`src/rtl/lsu_pkg.sv`:
```
// Shared encodings for the load/store unit: access sizes, FSM states and lane geometry.
package lsu_pkg;

    localparam logic [1:0] SZ_BYTE = 2'b00;
    localparam logic [1:0] SZ_HALF = 2'b01;
    localparam logic [1:0] SZ_WORD = 2'b10;
    localparam logic [1:0] SZ_RSVD = 2'b11;

    localparam logic [1:0] ST_IDLE  = 2'd0;
    localparam logic [1:0] ST_READ  = 2'd1;
    localparam logic [1:0] ST_WRITE = 2'd2;
    localparam logic [1:0] ST_RESP  = 2'd3;

    localparam int unsigned BYTE_W = 8;
    localparam int unsigned HALF_W = 16;

    function automatic logic access_err(input logic [1:0] size, input logic [1:0] offset);
        case (size)
            SZ_BYTE: access_err = 1'b0;
            SZ_HALF: access_err = offset[0];
            SZ_WORD: access_err = |offset;
            default: access_err = 1'b1;
        endcase
    endfunction

endpackage

```
`src/rtl/lsu_lane_align.sv`:
```
// Lane steering between a memory word and the core: extract/extend for loads,
// lane replacement for read-modify-write stores.
module lsu_lane_align
    import lsu_pkg::*;
#(
    parameter bit BIG_ENDIAN = 1'b1
) (
    input  logic [31:0] rd_word,
    input  logic [1:0]  size,
    input  logic        is_unsigned,
    input  logic [1:0]  offset,
    input  logic [31:0] wdata,
    output logic [31:0] load_data,
    output logic [31:0] merged
);

    logic [1:0]        byte_lane;
    logic              half_hi;
    logic [BYTE_W-1:0] sel_byte;
    logic [HALF_W-1:0] sel_half;

    always_comb begin
        byte_lane = BIG_ENDIAN ? (2'd3 - offset) : offset;
        half_hi   = BIG_ENDIAN ? ~offset[1] : offset[1];
        sel_byte  = rd_word[{byte_lane, 3'b000} +: BYTE_W];
        sel_half  = half_hi ? rd_word[31:16] : rd_word[15:0];
        load_data = rd_word;
        merged    = rd_word;
        case (size)
            SZ_BYTE: begin
                load_data = {{24{~is_unsigned & sel_byte[BYTE_W-1]}}, sel_byte};
                merged[{byte_lane, 3'b000} +: BYTE_W] = wdata[BYTE_W-1:0];
            end
            SZ_HALF: begin
                load_data = {{16{~is_unsigned & sel_half[HALF_W-1]}}, sel_half};
                merged[{half_hi, 4'b0000} +: HALF_W] = wdata[HALF_W-1:0];
            end
            default: begin
                load_data = rd_word;
                merged    = wdata;
            end
        endcase
    end

endmodule

```
`src/rtl/load_store_unit.sv`:
```
// Load/store unit: turns byte/half/word core requests into word accesses on data_memory,
// with read-modify-write for sub-word stores and registered response outputs.
module load_store_unit
    import lsu_pkg::*;
#(
    parameter int unsigned ADDR_W     = 32,
    parameter bit          BIG_ENDIAN = 1'b1
) (
    input  logic              clk,
    input  logic              reset,
    input  logic              req_valid,
    output logic              req_ready,
    input  logic              req_we,
    input  logic [1:0]        req_size,
    input  logic              req_unsigned,
    input  logic [ADDR_W-1:0] req_addr,
    input  logic [31:0]       req_wdata,
    output logic              resp_valid,
    output logic [31:0]       resp_rdata,
    output logic              resp_err,
    output logic [ADDR_W-1:0] mem_a,
    output logic [31:0]       mem_wd,
    output logic              mem_we,
    input  logic [31:0]       mem_rd
);

    logic [1:0]        state_q, state_d;
    logic              we_q, we_d;
    logic [1:0]        size_q, size_d;
    logic              uns_q, uns_d;
    logic [1:0]        off_q, off_d;
    logic [31:0]       wdata_q, wdata_d;
    logic [ADDR_W-1:0] mem_a_q, mem_a_d;
    logic [31:0]       mem_wd_q, mem_wd_d;
    logic              mem_we_q, mem_we_d;
    logic              resp_valid_q, resp_valid_d;
    logic [31:0]       resp_rdata_q, resp_rdata_d;
    logic              resp_err_q, resp_err_d;

    logic              accept;
    logic [31:0]       load_data;
    logic [31:0]       merged;

    lsu_lane_align #(
        .BIG_ENDIAN (BIG_ENDIAN)
    ) u_align (
        .rd_word     (mem_rd),
        .size        (size_q),
        .is_unsigned (uns_q),
        .offset      (off_q),
        .wdata       (wdata_q),
        .load_data   (load_data),
        .merged      (merged)
    );

    assign req_ready = (state_q == ST_IDLE) && !reset;
    assign accept    = req_valid && req_ready;

    always_comb begin
        state_d      = state_q;
        we_d         = we_q;
        size_d       = size_q;
        uns_d        = uns_q;
        off_d        = off_q;
        wdata_d      = wdata_q;
        mem_a_d      = mem_a_q;
        mem_wd_d     = mem_wd_q;
        resp_rdata_d = '0;
        resp_err_d   = 1'b0;
        case (state_q)
            ST_IDLE: begin
                if (accept) begin
                    we_d    = req_we;
                    size_d  = req_size;
                    uns_d   = req_unsigned;
                    off_d   = req_addr[1:0];
                    wdata_d = req_wdata;
                    if (access_err(req_size, req_addr[1:0])) begin
                        state_d    = ST_RESP;
                        resp_err_d = 1'b1;
                    end else begin
                        mem_a_d  = {req_addr[ADDR_W-1:2], 2'b00};
                        mem_wd_d = req_wdata;
                        state_d  = (req_we && req_size == SZ_WORD) ? ST_WRITE : ST_READ;
                    end
                end
            end
            ST_READ: begin
                if (we_q) begin
                    mem_wd_d = merged;
                    state_d  = ST_WRITE;
                end else begin
                    resp_rdata_d = load_data;
                    state_d      = ST_RESP;
                end
            end
            ST_WRITE: state_d = ST_RESP;
            default:  state_d = ST_IDLE;
        endcase
        // Strobes are registered from the next state so they are glitch-free for the whole cycle.
        mem_we_d     = (state_d == ST_WRITE);
        resp_valid_d = (state_d == ST_RESP);
    end

    always_ff @(posedge clk or posedge reset) begin
        if (reset) begin
            state_q      <= ST_IDLE;
            we_q         <= 1'b0;
            size_q       <= SZ_BYTE;
            uns_q        <= 1'b0;
            off_q        <= '0;
            wdata_q      <= '0;
            mem_a_q      <= '0;
            mem_wd_q     <= '0;
            mem_we_q     <= 1'b0;
            resp_valid_q <= 1'b0;
            resp_rdata_q <= '0;
            resp_err_q   <= 1'b0;
        end else begin
            state_q      <= state_d;
            we_q         <= we_d;
            size_q       <= size_d;
            uns_q        <= uns_d;
            off_q        <= off_d;
            wdata_q      <= wdata_d;
            mem_a_q      <= mem_a_d;
            mem_wd_q     <= mem_wd_d;
            mem_we_q     <= mem_we_d;
            resp_valid_q <= resp_valid_d;
            resp_rdata_q <= resp_rdata_d;
            resp_err_q   <= resp_err_d;
        end
    end

    assign mem_a      = mem_a_q;
    assign mem_wd     = mem_wd_q;
    assign mem_we     = mem_we_q;
    assign resp_valid = resp_valid_q;
    assign resp_rdata = resp_rdata_q;
    assign resp_err   = resp_err_q;

endmodule

```
`config.mk`:
```
export PLATFORM = ihp-sg13g2
export DESIGN_NAME = load_store_unit
export DESIGN_NICKNAME = d
export VERILOG_FILES = /design/src/rtl/lsu_pkg.sv /design/src/rtl/lsu_lane_align.sv /design/src/rtl/load_store_unit.sv
export SDC_FILE = /design/constraint.sdc
export NUM_CORES = 1
export LEC_CHECK = 0
export ABC_AREA = 1
export ABC_CLOCK_PERIOD_IN_PS = 2610
export BUFFER_PORTS_ARGS = -buffer_cell sg13g2_buf_2
export CAP_MARGIN = 20
export CORE_MARGIN = 25
export CORE_UTILIZATION = 49
export DETAILED_ROUTE_END_ITERATION = 10
export HOLD_SLACK_MARGIN = 0.08
export PLACE_DENSITY_LB_ADDON = 0.05
export SYNTH_ARGS = -nofsm -noshare
export SYNTH_HDL_FRONTEND = slang
export SYNTH_SLANG_ARGS = --single-unit
```
`constraint.sdc`:
```
create_clock -name clk -period 2.61 [get_ports clk]
set_input_delay 0.1305 -clock clk [delete_from_list [all_inputs] [get_ports clk]]
set_output_delay 0.1305 -clock clk [all_outputs]
set_load 0.02 [all_outputs]
```
## Yosys cells after proc, flatten, opt, wreduce, memory -nomap -nowiden

Index checks and enable logic that the tools add are counted.

| cells by class | value |
|---|---|
| add/sub/neg operators | 3 |
| equality and inequality tests | 10 |
| shift-type cells | 5 |
| mux-type cells | 22 |
| bitwise operators | 5 |
| reduce and logical (&&, ||, !) cells | 12 |

Operators with widths:

| operator | count |
|---|---|
| $pmux W32 S2 | 3 |
| $mux W32 | 5 |
| $bwmux W32 | 2 |
| $shift A16 B7 Y32 const A | 1 |
| $shift A8 B7 Y32 const A | 1 |
| $shiftx A16 B7 Y32 | 1 |
| $shiftx A32 B6 Y8 | 1 |
| $shiftx A8 B7 Y32 | 1 |
| $mux W16 | 1 |
| $neg A5 Y7 | 2 |
| $eq A2 B2 Y1 const B | 4 |
| $eq A2 B1 Y1 const B | 3 |
| $logic_not A2 Y1 | 3 |
| $mux W1 | 6 |
| $mux W2 | 3 |
| $ne A2 B2 Y1 const B | 3 |
| $pmux W2 S3 | 1 |
| $reduce_and A4 Y1 | 1 |
| $logic_and A1 B1 Y1 | 3 |
| $not A1 Y1 | 3 |
| $pmux W1 S3 | 1 |
| $reduce_and A3 Y1 | 1 |
| $and A1 B1 Y1 | 2 |
| $reduce_and A2 Y1 | 1 |
| 4 further kinds | 4 |

| storage, ports and cells | value |
|---|---|
| flip-flop bits (word level) | 137 |
| output and inout port bits | 100 |
| logic and storage cells | 69 |

## Logic depth before layout (Yosys ltp)

Gate-level depths: netlist of run 1.

| depth | value |
|---|---|
| depth in word-level cells | 9 |
| depth in mapped cells | 11 |
| depth with buffers taken out | 8 |

## Hierarchy

A second synthesis of run 1 with hierarchy kept.

| second synthesis, totals | value |
|---|---|
| cell total of the unflattened synthesis | 862 |
| area total of the unflattened synthesis | 12883.1 um^2 |

Modules (own cells, without submodules):

| module | instances | cells an instance | area each (um^2) | seq. area each (um^2) |
|---|---|---|---|---|
| load_store_unit | 1 | 581 | 10396.5 | 6711.5 |
| lsu_lane_align | 1 | 281 | 2486.6 | 0.0 |

## Worst setup path before layout of run 1

Ideal clock, no wire load.

| path | value |
|---|---|
| kind | flip-flop to flip-flop |
| from | reg state_q[1] |
| to | reg mem_wd_q[1] (netlist: mem_wd[1]) |
| library setup time | 0.118 ns |
| arrival | 0.985 ns |
| required time | 2.492 ns |
| setup slack | 1.507 ns |
| cell stages (with the launch flop) | 12 |
| cells stage by stage | dfrbpq_1 -> nor3_2 -> nand2_1 -> buf_4 -> inv_4 -> nand2_2 -> buf_4 -> nand2_2 -> buf_8 -> nand2_2 -> nor2_1 -> nor2_1 |

| on the way | value |
|---|---|
| longest elaborated chain between the ends | 5 |
| elaborated cells on any way between the ends | 10 |

RTL lines:

| item | RTL line | source |
|---|---|---|
| start: declaration | load_store_unit.sv:27 | `logic [1:0] state_q, state_d;` |
| start signal: assignment | load_store_unit.sv:120 | `state_q <= state_d;` |
| $logic_not A2 Y1 | load_store_unit.sv:56 | `assign req_ready = (state_q == ST_IDLE) && !reset;` |
| $logic_and A1 B1 Y1 | load_store_unit.sv:56 |  |
| net req_ready | load_store_unit.sv:12 | `output logic req_ready,` |
| $logic_and A1 B1 Y1 | load_store_unit.sv:57 | `assign accept = req_valid && req_ready;` |
| $ne A2 B2 Y1 (no source line) | - |  |
| $reduce_and A4 Y1 (no source line) | - |  |
| end signal: assignment | load_store_unit.sv:127 | `mem_wd_q <= mem_wd_d;` |
| end: declaration | load_store_unit.sv:34 | `logic [31:0] mem_wd_q, mem_wd_d;` |

The timed path passes the listed nets, and every way through them passes these cells.
A chain may end at the register's enable or synchronous reset.

## Worst setup path after layout of run 1

| path | value |
|---|---|
| from | reg off_q[1] |
| to | reg resp_rdata_q[11] (netlist: resp_rdata[11]) |

| on the way | value |
|---|---|
| longest elaborated chain between the ends | 6 |
| elaborated cells on any way between the ends | 7 |

RTL lines:

| item | RTL line | source |
|---|---|---|
| start: declaration | load_store_unit.sv:31 | `logic [1:0] off_q, off_d;` |
| start signal: assignment | load_store_unit.sv:111 | `off_q <= '0;` |
| start signal: assignment | load_store_unit.sv:124 | `off_q <= off_d;` |
| $sub A2 B2 Y2 | lsu_lane_align.sv:23 | `byte_lane = BIG_ENDIAN ? (2'd3 - offset) : offset;` |
| $shiftx A32 B6 Y8 | lsu_lane_align.sv:25 | `sel_byte = rd_word[{byte_lane, 3'b000} +: BYTE_W];` |
| $and A1 B1 Y1 | lsu_lane_align.sv:31 | `load_data = {{24{~is_unsigned & sel_byte[BYTE_W-1]}}, sel_byte};` |
| $pmux W32 S2 * | lsu_lane_align.sv:29 | `case (size)` |
| $mux W32 * | load_store_unit.sv:89 | `if (we_q) begin` |
| $mux W32 * | load_store_unit.sv:70 | `case (state_q)` |
| net resp_rdata_d[11] | load_store_unit.sv:37 | `logic [31:0] resp_rdata_q, resp_rdata_d;` |
| end signal: assignment | load_store_unit.sv:130 | `resp_rdata_q <= resp_rdata_d;` |
| end: declaration | load_store_unit.sv:37 |  |

Mark *: on every way through the listed nets, which the timed path passes. The rest lies on a longest branch.

==> impl_results.md, run 1 <==
- Mux contribution to synthesized area: 5.693%
- Mapped Cells: 781
- Vias: 6,818
- GPL Wtd Cong: 0.6031
- Number of global-route vias before repair: 7,229
- Setup tns final: 0 ns
- Die width: 211.3 um
- P_leak: 629.0 nW
- Full die area: 44,650 sq um
- CTS tree: built
- Post-route DRC: 0
- Layout Cells excl Fill: 1,182
- Slew @ Worst Pin: 0.3361 ns
- Most frequent cells in the layout: buf_2, nand2_1, dfrbpq_1
- Most common cell after layout, fill and taps aside: buf_2
- Internal power: 7.246 mW
- Tap Cells: 0
- Synth Cell Area: 12,750 sq um
- Crit path DAT: 2.21 ns
- RSZ-0062 raised after global routing: false
- Share of cells above drive strength 1: 25.38%
- Wirelength, routed: 35,090 um
- Crit-path cells: buf_1 -> buf_1 -> nor2_2 -> buf_1 -> buf_1 -> a22oi_1 -> dlygate4sd3_1 -> a21oi_1
- CP required: 2.85 ns
- Critical path class: reg -> reg
- Crit path time final: 1.960 ns
- Combinational power share: 31.6%
- # resized after CTS: 0
- NetSw: 3.047 mW
- Clock network power share: 25.2%
- Synth warnings: 1
- Sw frac: 29.60%
- R2r setup slk: 0.65 ns
- Pwr Total: 10.29 mW
- Period utilization: 75.11%
- Post-synth cell types: 29
- I/O pin count: 203
- Pins Over Slew Limit: 0
- Site Rows: 42
- Fmax: 510.1 MHz
- Clk_skew: 0.01445 ns
- Setup-failing EPs final: 0
- Complex-gate fraction of the synthesized area: 8.008%
- Starting DRT DRC Count: 333
- Hold crit path type: in -> reg
- Longest Clk Path Bufs: 3
- Critical Path End Type: register
- Vias/cell: 5.768
- Max-Slew Margin vs Limit: 86.60%
- CTS sink cnt: 137
- Final Hold Viols: 0
- Seq cells post-synth: 137
- Crit Path Max Fanout: 8
- Combinational family with the most area after synthesis: simple AND/OR/NAND/NOR gates
- Post-detail-place hpwl: 27,020 um
- # diodes: 0
- PortBufs: 200
- Area delta synth->final: 39.84%
- Initial core utilization: 49.94%
- Critical-path top delay cell: dlygate4sd3_1
- Post-CTS Hold Buffers: 105
- Max incr delay on CP: 0.43 ns
- Die Height: 211.3 um
- Global-route wire length before repair: 52,700 um
- Max-fanout violation count: 1
- Nets: 1,278
- Placed Cells: 1,018
- Max VDD drop: 0.007549 V
- Syn Area/Cell: 16.32 sq um
- Pin count of the biggest net entering global routing: 17
- Post-synthesis simple-gate area fraction: 25.18%
- Max cap viols: 0
- Antenna violations before repair: 0
- 1st-pass router iterations: 4
- Share of power burned in registers: 43.2%
- Drt wl/cell: 29.69 um
- Clock transition at path regs: 0.03 ns
- Num CTS Buffers: 49
- Total track usage: 10.41%
- Critical path launch point type: register
- Post-CTS Setup Bufs: 0
- CTS Root Cell: buf_8
- Register area share after synthesis: 52.65%
- H-tree depth: 5
- Cell repeated most along the worst path: buf_1
- Violated checks: max-fanout violations
- Status: finished, violations left
- CORE AREA: 25,530 sq um
- Grt total ovfl: 0
- Post-route ant nets: 0
- Clock Latency Late Sink: 0.38 ns
- XOR/XNOR Fraction of Synth Area: 0%
- Pwr/cell area: 577.4 nW/um^2
- Synth Flop Type: dfrbpq_1
cells by family after synthesis:
group                  Yosys count
AND/OR/NAND/NOR                382
flip-flops                     137
buffers and inverters          113
AO/OA/AOI/OAI                  108
multiplexers                    40
other                            1
power by group through the flow:
stage	clock network, mW	logic [mW]	registers, mW
after floorplan	0	1.82	4.68
after global placement	0	2.99	4.44
after global routing	2.72	3.57	4.51
after CTS	2.61	3.24	4.44
final	2.59	3.25	4.45
after detailed placement	0	3.04	4.45
Yosys cell counts (15+ instances only):
| cell | number | area, sq um |
|---|---|---|
| a21oi_1 | 53 | 480.8 |
| a22oi_1 | 20 | 217.0 |
| buf_1 | 20 | 145.2 |
| dfrbpq_1 | 137 | 6711 |
| inv_1 | 52 | 283.0 |
| mux2_1 | 40 | 725.8 |
| nand2_1 | 167 | 1212 |
| nand3_1 | 71 | 644.1 |
| nor2_1 | 62 | 450.0 |
| nor2b_1 | 22 | 199.6 |
| nor3_1 | 15 | 136.1 |
| o21ai_1 | 34 | 308.4 |
through the flow:
stage,setup slack [ns],hold WS [ns],util [%],area [sq um]
after detailed placement,0.9888,0.2824,56.97,14540
after CTS,0.7047,0.08042,69.77,17810
final,0.6495,0.08507,69.83,17830
after floorplan,1.076,0.2446,-,12760
after global placement,1.033,0.2819,56.97,14540
after global routing,0.5296,0.09657,69.83,17830
cell type report:
cell class	instances	area, sq um
timing repair buffer	393	4177
sequential	137	6711
clock buffer	49	1504
inverter	62	413.7
fill	1226	7702
multi-input combinational	530	4957
tie	2	14.52
clock inverter	9	48.99
worst max-delay path: cells and delay by family (launching register included):
family	cells	cell delay (ns)
AO/OA/AOI/OAI	2	0.21
buffers and inverters	5	1.16
flip-flops	1	0.31
AND/OR/NAND/NOR	1	0.16
path summary, 6_finish.rpt:
check                                 start              to  cells past startpoint
worst max-delay path               off_q[1]  resp_rdata[11]                      8
worst min-delay path             mem_rd[30]      mem_wd[30]                      5
worst max register to register     off_q[1]  resp_rdata[11]                      8
worst min register to register  wdata_q[22]     wdata_q[22]                      2
max in group asynchronous             reset       mem_a[15]                      6
min in group asynchronous             reset     wdata_q[18]                      4
registers in the layout, summed over array words and instances (netlist names):
signal and count:
size_q 2, mem_wd 32, uns_q 1, resp_err 1
mem_we 1, resp_rdata 32, state_q 2, mem_a 30
off_q 2, resp_valid 1, we_q 1, wdata_q 32
layer usage:
metal / global-route usage (%) / vias up / routed length, um
Metal4: 0.1273 / 5 / 1174
Metal5: 0 / - / 73
Metal1: - / 3463 / -
Metal3: 17.25 / 140 / 16490
Metal2: 25.10 / 3210 / 17350
Power figures use the tool's default switching activity.
==> run 2, diff against run 1 <==
--- a/config.mk
+++ b/config.mk
@@ -5,12 +5,12 @@
 export SDC_FILE = /design/constraint.sdc
 export NUM_CORES = 1
 export LEC_CHECK = 0
-export ABC_AREA = 1
-export ABC_CLOCK_PERIOD_IN_PS = 2610
+export ABC_AREA = 0
+export ABC_CLOCK_PERIOD_IN_PS = 1950
 export BUFFER_PORTS_ARGS = -buffer_cell sg13g2_buf_2
 export CAP_MARGIN = 20
 export CORE_MARGIN = 25
-export CORE_UTILIZATION = 49
+export CORE_UTILIZATION = 53
 export DETAILED_ROUTE_END_ITERATION = 10
 export HOLD_SLACK_MARGIN = 0.08
 export PLACE_DENSITY_LB_ADDON = 0.05
==> constraint.sdc (replaced) <==
create_clock -name clk -period 1.95 [get_ports clk]
set_input_delay 0.0975 -clock clk [delete_from_list [all_inputs] [get_ports clk]]
set_output_delay 0.0975 -clock clk [all_outputs]
set_load 0.02 [all_outputs]
==> run 2 against run 1 <==
Against the previous run: power rose by 28%; sequential cell count did not move; highest routed layer unchanged; via count fell by 6.6%; clock power rose by 34%; global-route usage rose by 1.0 points; the flow still finishes with violations (max-fanout violations); largest cell class unchanged; first-iteration DRC count rose by 74%; utilization rose by 9.2 points; die area fell by 12%; worst setup slack got worse by 0.23 ns; hold slack improved by 0.11 ns; non-clock buffer count fell by 7.
==> impl_results.md, run 2 <==
- Max-Slew Margin vs Limit: 82.93% (-3.7 points)
- Nets: 1,089 (-15%)
- Most common cell after layout, fill and taps aside: buf_2
- Most frequent cells in the layout: buf_2, dfrbpq_1, dlygate4sd3_1
- GR Util Metal2: 28.41% (+3.3 points)
- Max cap viols: 0 (unchanged)
- Synth Cell Area: 11,670 sq um (-8.4%)
- Full die area: 39,360 sq um (-12%)
- Layout fillers: 777 (-37%)
- Synth Flop Type: dfrbpq_1
- Die Height: 198.4 um (-6.1%)
- Pin count of the biggest net entering global routing: 17 (unchanged)
- Clock transition at path regs: 0.02 ns (about the same)
- Vias: 6,370 (-6.6%)
- Vias/cell: 6.415 (+11%)
- CORE AREA: 21,240 sq um (-17%)
- Initial core utilization: 54.96% (+5.0 points)
- Seq cells post-synth: 137 (unchanged)
- # diodes: 0 (unchanged)
- Starting DRT DRC Count: 579 (+74%)
- Mapped Cells: 598 (-23%)
- Register area share after synthesis: 57.50% (+4.9 points)
- CP required: 2.20 ns (-0.65 ns)
- Synth warnings: 1 (unchanged)
- Pwr/cell area: 784.0 nW/um^2 (+36%)
- Grt total ovfl: 0 (unchanged)
- Top cells by area, synth: dfrbpq_1, mux2_1, a221oi_1, nand2_1, a21o_1
- Hold crit path type: in -> async
- Num CTS Buffers: 49 (unchanged)
- Violated checks: max-fanout violations
- CTS Root Cell: buf_8
- Layout Cells excl Fill: 993 (-16%)
- Slew @ Worst Pin: 0.4279 ns (+0.09183 ns)
- Pins Over Slew Limit: 0 (unchanged)
- WL Metal3: 15,550 um (-5.7%)
- 1st-pass router iterations: 5 (+1)
- Global-route wire length before repair: 50,400 um (-4.4%)
- Post-detail-place hpwl: 25,280 um (-6.4%)
- Critical path launch point type: input pin
- Grt peak-use layer: Metal2
- Die width: 198.4 um (-6.1%)
- Routing usage on Metal3: 18.23% (+0.98 points)
- Post-synth cell types: 27 (-6.9%)
- DR WL Metal4: 1575 um (+34%)
- Antenna violations before repair: 0 (unchanged)
- Crit path DAT: 1.78 ns (-0.43 ns)
- P_leak: 451.0 nW (-28%)
- Final Hold Viols: 0 (unchanged)
- GPL Wtd Cong: 0.6016 (-0.25%)
- Setup-failing EPs final: 0 (unchanged)
- Worst r2r src: size_q[0]
- Post-route DRC: 0 (unchanged)
- CTS tree: built
- Crit Path Max Fanout: 7 (-1)
- Pwr Total: 13.16 mW (+28%)
- RSZ-0062 raised after global routing: false
- Total track usage: 11.43% (+1.0 points)
- Area delta synth->final: 43.76%
- Yosys top cell by area: dfrbpq_1
- Placed Cells: 832 (-18%)
- Clock Latency Late Sink: 0.37 ns (about the same)
- Status: finished, violations left
- Drt wl/cell: 34.57 um (+16%)
- Post-route ant nets: 0 (unchanged)
- Max-fanout violation count: 1 (unchanged)
- Area fraction of the dominant cell type after synthesis: 57.50% (+4.9 points)
- Critical path class: in -> reg
- Crit path time final: 1.526 ns
- Tap Cells: 0 (unchanged)
- Metal2 WL: 17,110 um (-1.4%)
- Synth cell count leaders: dfrbpq_1, nand2_1, a221oi_1
- Setup tns final: 0 ns (unchanged)
- Fmax: 655.4 MHz
- Wirelength, routed: 34,330 um (-2.2%)
- Critical Path End Type: register
- Site Rows: 38 (-9.5%)
- Syn Area/Cell: 19.52 sq um (+20%)
- H-tree depth: 5 (unchanged)
- Longest Clk Path Bufs: 3 (unchanged)
- Period utilization: 78.24%
- I/O pin count: 203 (unchanged)
- # resized after CTS: 0 (unchanged)
- Max VDD drop: 0.009353 V (+24%)
- CP Launch Point: req_size[0]
- Number of global-route vias before repair: 6,532 (-9.6%)
- GR Metal4 Demand/Resource: 0.2140% (+0.087 points)
- CTS sink cnt: 137 (unchanged)
- Share of cells above drive strength 1: 26.79% (+1.4 points)
- Clk_skew: 0.01384 ns (-0.0006122 ns)
- Most numerous cell in the Yosys netlist: dfrbpq_1
- PortBufs: 200 (unchanged)
## run 2: cell types whose count changed after synthesis, sizes merged, moves of 7 or more
cell / delta
o21ai: +7
a21o: +36
nor2b: -30
mux2: +7
nor2: -59
and2: +15
nor3: -21
nand2: -107
nand3: -62
a221oi: +49
inv: -26
## run 2: metrics by stage
stage / instance area [sq um] / utilization (%) / setup slack (ns) / hold slack [ns]
after CTS: 16780 / 79.02 / 0.4828 / 0.1832
after global routing: 16780 / 79.02 / 0.3653 / 0.1977
after floorplan: 11680 / - / 0.4488 / 0.1963
final: 16780 / 79.02 / 0.4243 / 0.1993
after global placement: 13540 / 63.78 / 0.5092 / 0.2733
after detailed placement: 13540 / 63.78 / 0.4763 / 0.2795
## run 2: kinds of logic (layout without fill, tap and decap cells)
| family | after synthesis | after routing | synth area share (%) |
|---|---|---|---|
| compound gates | 202 | 202 | 19.66 |
| flops | 137 | 137 | 57.50 |
| simple gates | 125 | 125 | 9.001 |
| buf+inv | 86 | 480 | 6.467 |
| mux | 47 | 47 | 7.307 |
| other cells | 1 | 2 | 0.06218 |
## run 2: final cells by class
type,count,area (sq um),share of cell area (%)
clock inverter,9,48.99,0.2920
inverter,36,197.8,1.179
tie,2,14.52,0.08651
sequential,137,6711,40.00
timing repair buffer,386,4104,24.46
clock buffer,49,1504,8.964
multi-input combinational,374,4199,25.02
## run 2: worst max-delay path, cell delays in order
cell           delay, ns
dlygate4sd3_1       0.36
buf_2               0.10
a21oi_1             0.08
or2_1               0.14
a22oi_1             0.34
buf_1               0.26
buf_1               0.20
a221oi_1            0.07
a21o_1              0.12
## run 2: worst paths after layout
kind / endpoint / slack (ns) / depth (start not counted)
worst min register to register: wdata_q[30] / 0.28 / 2
worst min-delay path: mem_wd[4] / 0.20 / 3
worst max register to register: mem_wd[2] / 0.44 / 7
min in group clk: wdata_q[15] / 0.23 / 5
worst max-delay path: mem_wd[28] / 0.42 / 9
max in group asynchronous: mem_a[28] / 1.30 / 5
## run 2: repair_timing
item                       in CTS  in global routing
setup endpoints to repair       0                  0
setup buffers                   0                  0
hold buffers                  103                  0
hold endpoints to repair      131                  0
## run 2: power by group
| part | switching [mW] | internal [mW] | total, mW |
|---|---|---|---|
| Clock | 1.04 | 2.44 | 3.48 |
| Sequential | 0.508 | 5.45 | 5.95 |
| Combinational | 2.19 | 1.53 | 3.73 |
## run 2: layer usage
metal | vias to the layer above | share of wire [%]
Metal1 | 3051 | -
Metal5 | - | 0.25
Metal3 | 272 | 45
Metal2 | 3037 | 50
Metal4 | 10 | 4.6
==> run 3, diff against run 2 <==
--- a/config.mk
+++ b/config.mk
@@ -5,12 +5,12 @@
 export SDC_FILE = /design/constraint.sdc
 export NUM_CORES = 1
 export LEC_CHECK = 0
-export ABC_AREA = 0
-export ABC_CLOCK_PERIOD_IN_PS = 1950
+export ABC_AREA = 1
+export ABC_CLOCK_PERIOD_IN_PS = 1300
 export BUFFER_PORTS_ARGS = -buffer_cell sg13g2_buf_2
 export CAP_MARGIN = 20
 export CORE_MARGIN = 25
-export CORE_UTILIZATION = 53
+export CORE_UTILIZATION = 49
 export DETAILED_ROUTE_END_ITERATION = 10
 export HOLD_SLACK_MARGIN = 0.08
 export PLACE_DENSITY_LB_ADDON = 0.05
==> constraint.sdc (replaced) <==
create_clock -name clk -period 1.3 [get_ports clk]
set_input_delay 0.065 -clock clk [delete_from_list [all_inputs] [get_ports clk]]
set_output_delay 0.065 -clock clk [all_outputs]
set_load 0.02 [all_outputs]
==> run 3 against run 2 <==
Against the previous run: the flow still finishes with violations (max-fanout violations); final cell count is 21% higher; first-iteration DRC count is 33% lower; clock power is 51% higher; register-to-register slack worse by 0.37 ns; clock skew is 0.0066 ns lower; power is 59% higher; hold slack better by 0.050 ns; sequential cell count stayed put; count of clock-buffer cells in the layout stayed put.
==> impl_results.md, run 3 (same netlist as run 1, synthesis figures left out) <==
- Site Rows: 42 (+11%)
- Layout Cells excl Fill: 1,198 (+21%)
- Tap Cells: 0 (unchanged)
- Clk_skew: 0.007194 ns (-0.006644 ns)
- Max-Slew Margin vs Limit: 87.04% (+4.1 points)
- Post-route ant nets: 0 (unchanged)
- Slew @ Worst Pin: 0.3250 ns (-0.1029 ns)
- Most frequent cells in the layout: buf_2, nand2_1, dfrbpq_1
- P_leak: 631.5 nW (+40%)
- CTS sink cnt: 137 (unchanged)
- Max-fanout violation count: 1 (unchanged)
- Pin count of the biggest net entering global routing: 17 (unchanged)
- Post-layout instance area: 18,150 sq um (+8.2%)
- # diodes: 0 (unchanged)
- Max VDD drop: 0.02742 V (+190%)
- Vias: 6,993 (+9.8%)
- Critical path class: reg -> reg
- Period utilization: 94.82%
- Violated checks: max-fanout violations
- Setup tns final: 0 ns (unchanged)
- Worst hold margin: 0.2492 ns (+0.04989 ns)
- Global-route wire length before repair: 54,470 um (+8.1%)
- 1st-pass router iterations: 4 (-1)
- Crit path DAT: 1.48 ns (-0.30 ns)
- Num CTS Buffers: 49 (unchanged)
- CORE AREA: 25,530 sq um (+20%)
- Drt wl/cell: 30.78 um (-11%)
- Fmax: 811.3 MHz
- Nets: 1,294 (+19%)
- Area delta synth->final: 42.37%
- Status: finished, violations left
- PortBufs: 200 (unchanged)
- Total track usage: 10.85% (-0.58 points)
- Longest Clk Path Bufs: 3 (unchanged)
- Die Height: 211.3 um (+6.5%)
- H-tree depth: 5 (unchanged)
- Initial core utilization: 49.94% (-5.0 points)
- Grt total ovfl: 0 (unchanged)
- Most common cell after layout, fill and taps aside: buf_2
- RSZ-0062 raised after global routing: false
- Vias/cell: 5.837 (-9.0%)
- Die width: 211.3 um (+6.5%)
- CTS Root Cell: buf_8
- Clock Latency Late Sink: 0.37 ns (about the same)
- Final Hold Viols: 0 (unchanged)
- Share of cells above drive strength 1: 27.80% (+1.0 points)
- Starting DRT DRC Count: 387 (-33%)
- Antenna violations before repair: 0 (unchanged)
- I/O pin count: 203 (unchanged)
- Clock transition at path regs: 0.03 ns (about the same)
- Number of global-route vias before repair: 7,280 (+11%)
- Pwr/cell area: 1156 nW/um^2 (+47%)
- Wirelength, routed: 36,870 um (+7.4%)
- Crit path time final: 1.233 ns
- Hold crit path type: in -> reg
- Critical path launch point type: register
- Post-detail-place hpwl: 28,010 um (+11%)
- Crit Path Max Fanout: 8 (+1)
- GPL Wtd Cong: 0.6017 (about the same)
- Full die area: 44,650 sq um (+13%)
- CP required: 1.55 ns (-0.65 ns)
- Placed Cells: 1,036 (+25%)
- Post-route DRC: 0 (unchanged)
- Pins Over Slew Limit: 0 (unchanged)
- Critical Path End Type: register
- CTS tree: built
- DP Area: 14,870 sq um (+9.8%)
- Pwr Total: 20.98 mW (+59%)
- Setup-failing EPs final: 0 (unchanged)
- Max cap viols: 0 (unchanged)
## run 3: routing by layer
layer | track usage, % | wire, um
Metal5 | 0 | 0
Metal3 | 18.05 | 17320
Metal2 | 26.14 | 18600
Metal4 | 0.03917 | 952
## run 3: report_power, final
group,internal [mW],switching (mW)
logic,2.84,3.98
clock network,3.66,1.57
registers,8.19,0.726
total,14.7,6.28
## run 3: worst max-delay path, stage by stage (launching register included)
cell and delay (ns):
dfrbpq_1 0.19, buf_8 0.10, buf_1 0.11, nand2_1 0.10, nor2_2 0.17, buf_2 0.17, a22oi_1 0.08, nand2_1 0.06
nand2_1 0.09, nand2_1 0.04
## run 3: stage by stage
| step | util, % | setup slack, ns |
|---|---|---|
| after floorplan | - | 0.1969 |
| after global placement | 58.20 | 0.09115 |
| after detailed placement | 58.26 | -0.04262 |
| after CTS | 70.89 | 0.01924 |
| after global routing | 71.09 | 0.0008453 |
| final | 71.09 | 0.06734 |
## run 3: area by class of cell
class                      count  area, sq um
timing repair buffer         409         4491
clock inverter                 9        48.99
tie                            2        14.52
fill                        1139         7379
sequential                   137         6713
multi-input combinational    530         4961
clock buffer                  49         1504
inverter                      62        417.3
## run 3: path summary, 6_finish.rpt
check,from,slack [ns],to,cells past startpoint
worst max-delay path,off_q[1],0.07,mem_wd[11],9
worst min-delay path,req_addr[23],0.25,mem_a[23],3
worst max register to register,off_q[1],0.07,mem_wd[11],9
worst min register to register,wdata_q[25],0.30,wdata_q[25],2
max in group asynchronous,reset,0.49,mem_a[7],5
min in group asynchronous,reset,0.45,mem_a[27],4
## run 3: repair_timing
| action | in CTS | in global routing |
|---|---|---|
| resized for setup | 2 | 7 |
| endpoints found under the setup margin | 13 | 23 |
| setup buffers | 0 | 2 |
| hold buffers | 102 | 0 |
| hold endpoints to repair | 139 | 0 |
| pin swaps | 0 | 3 |
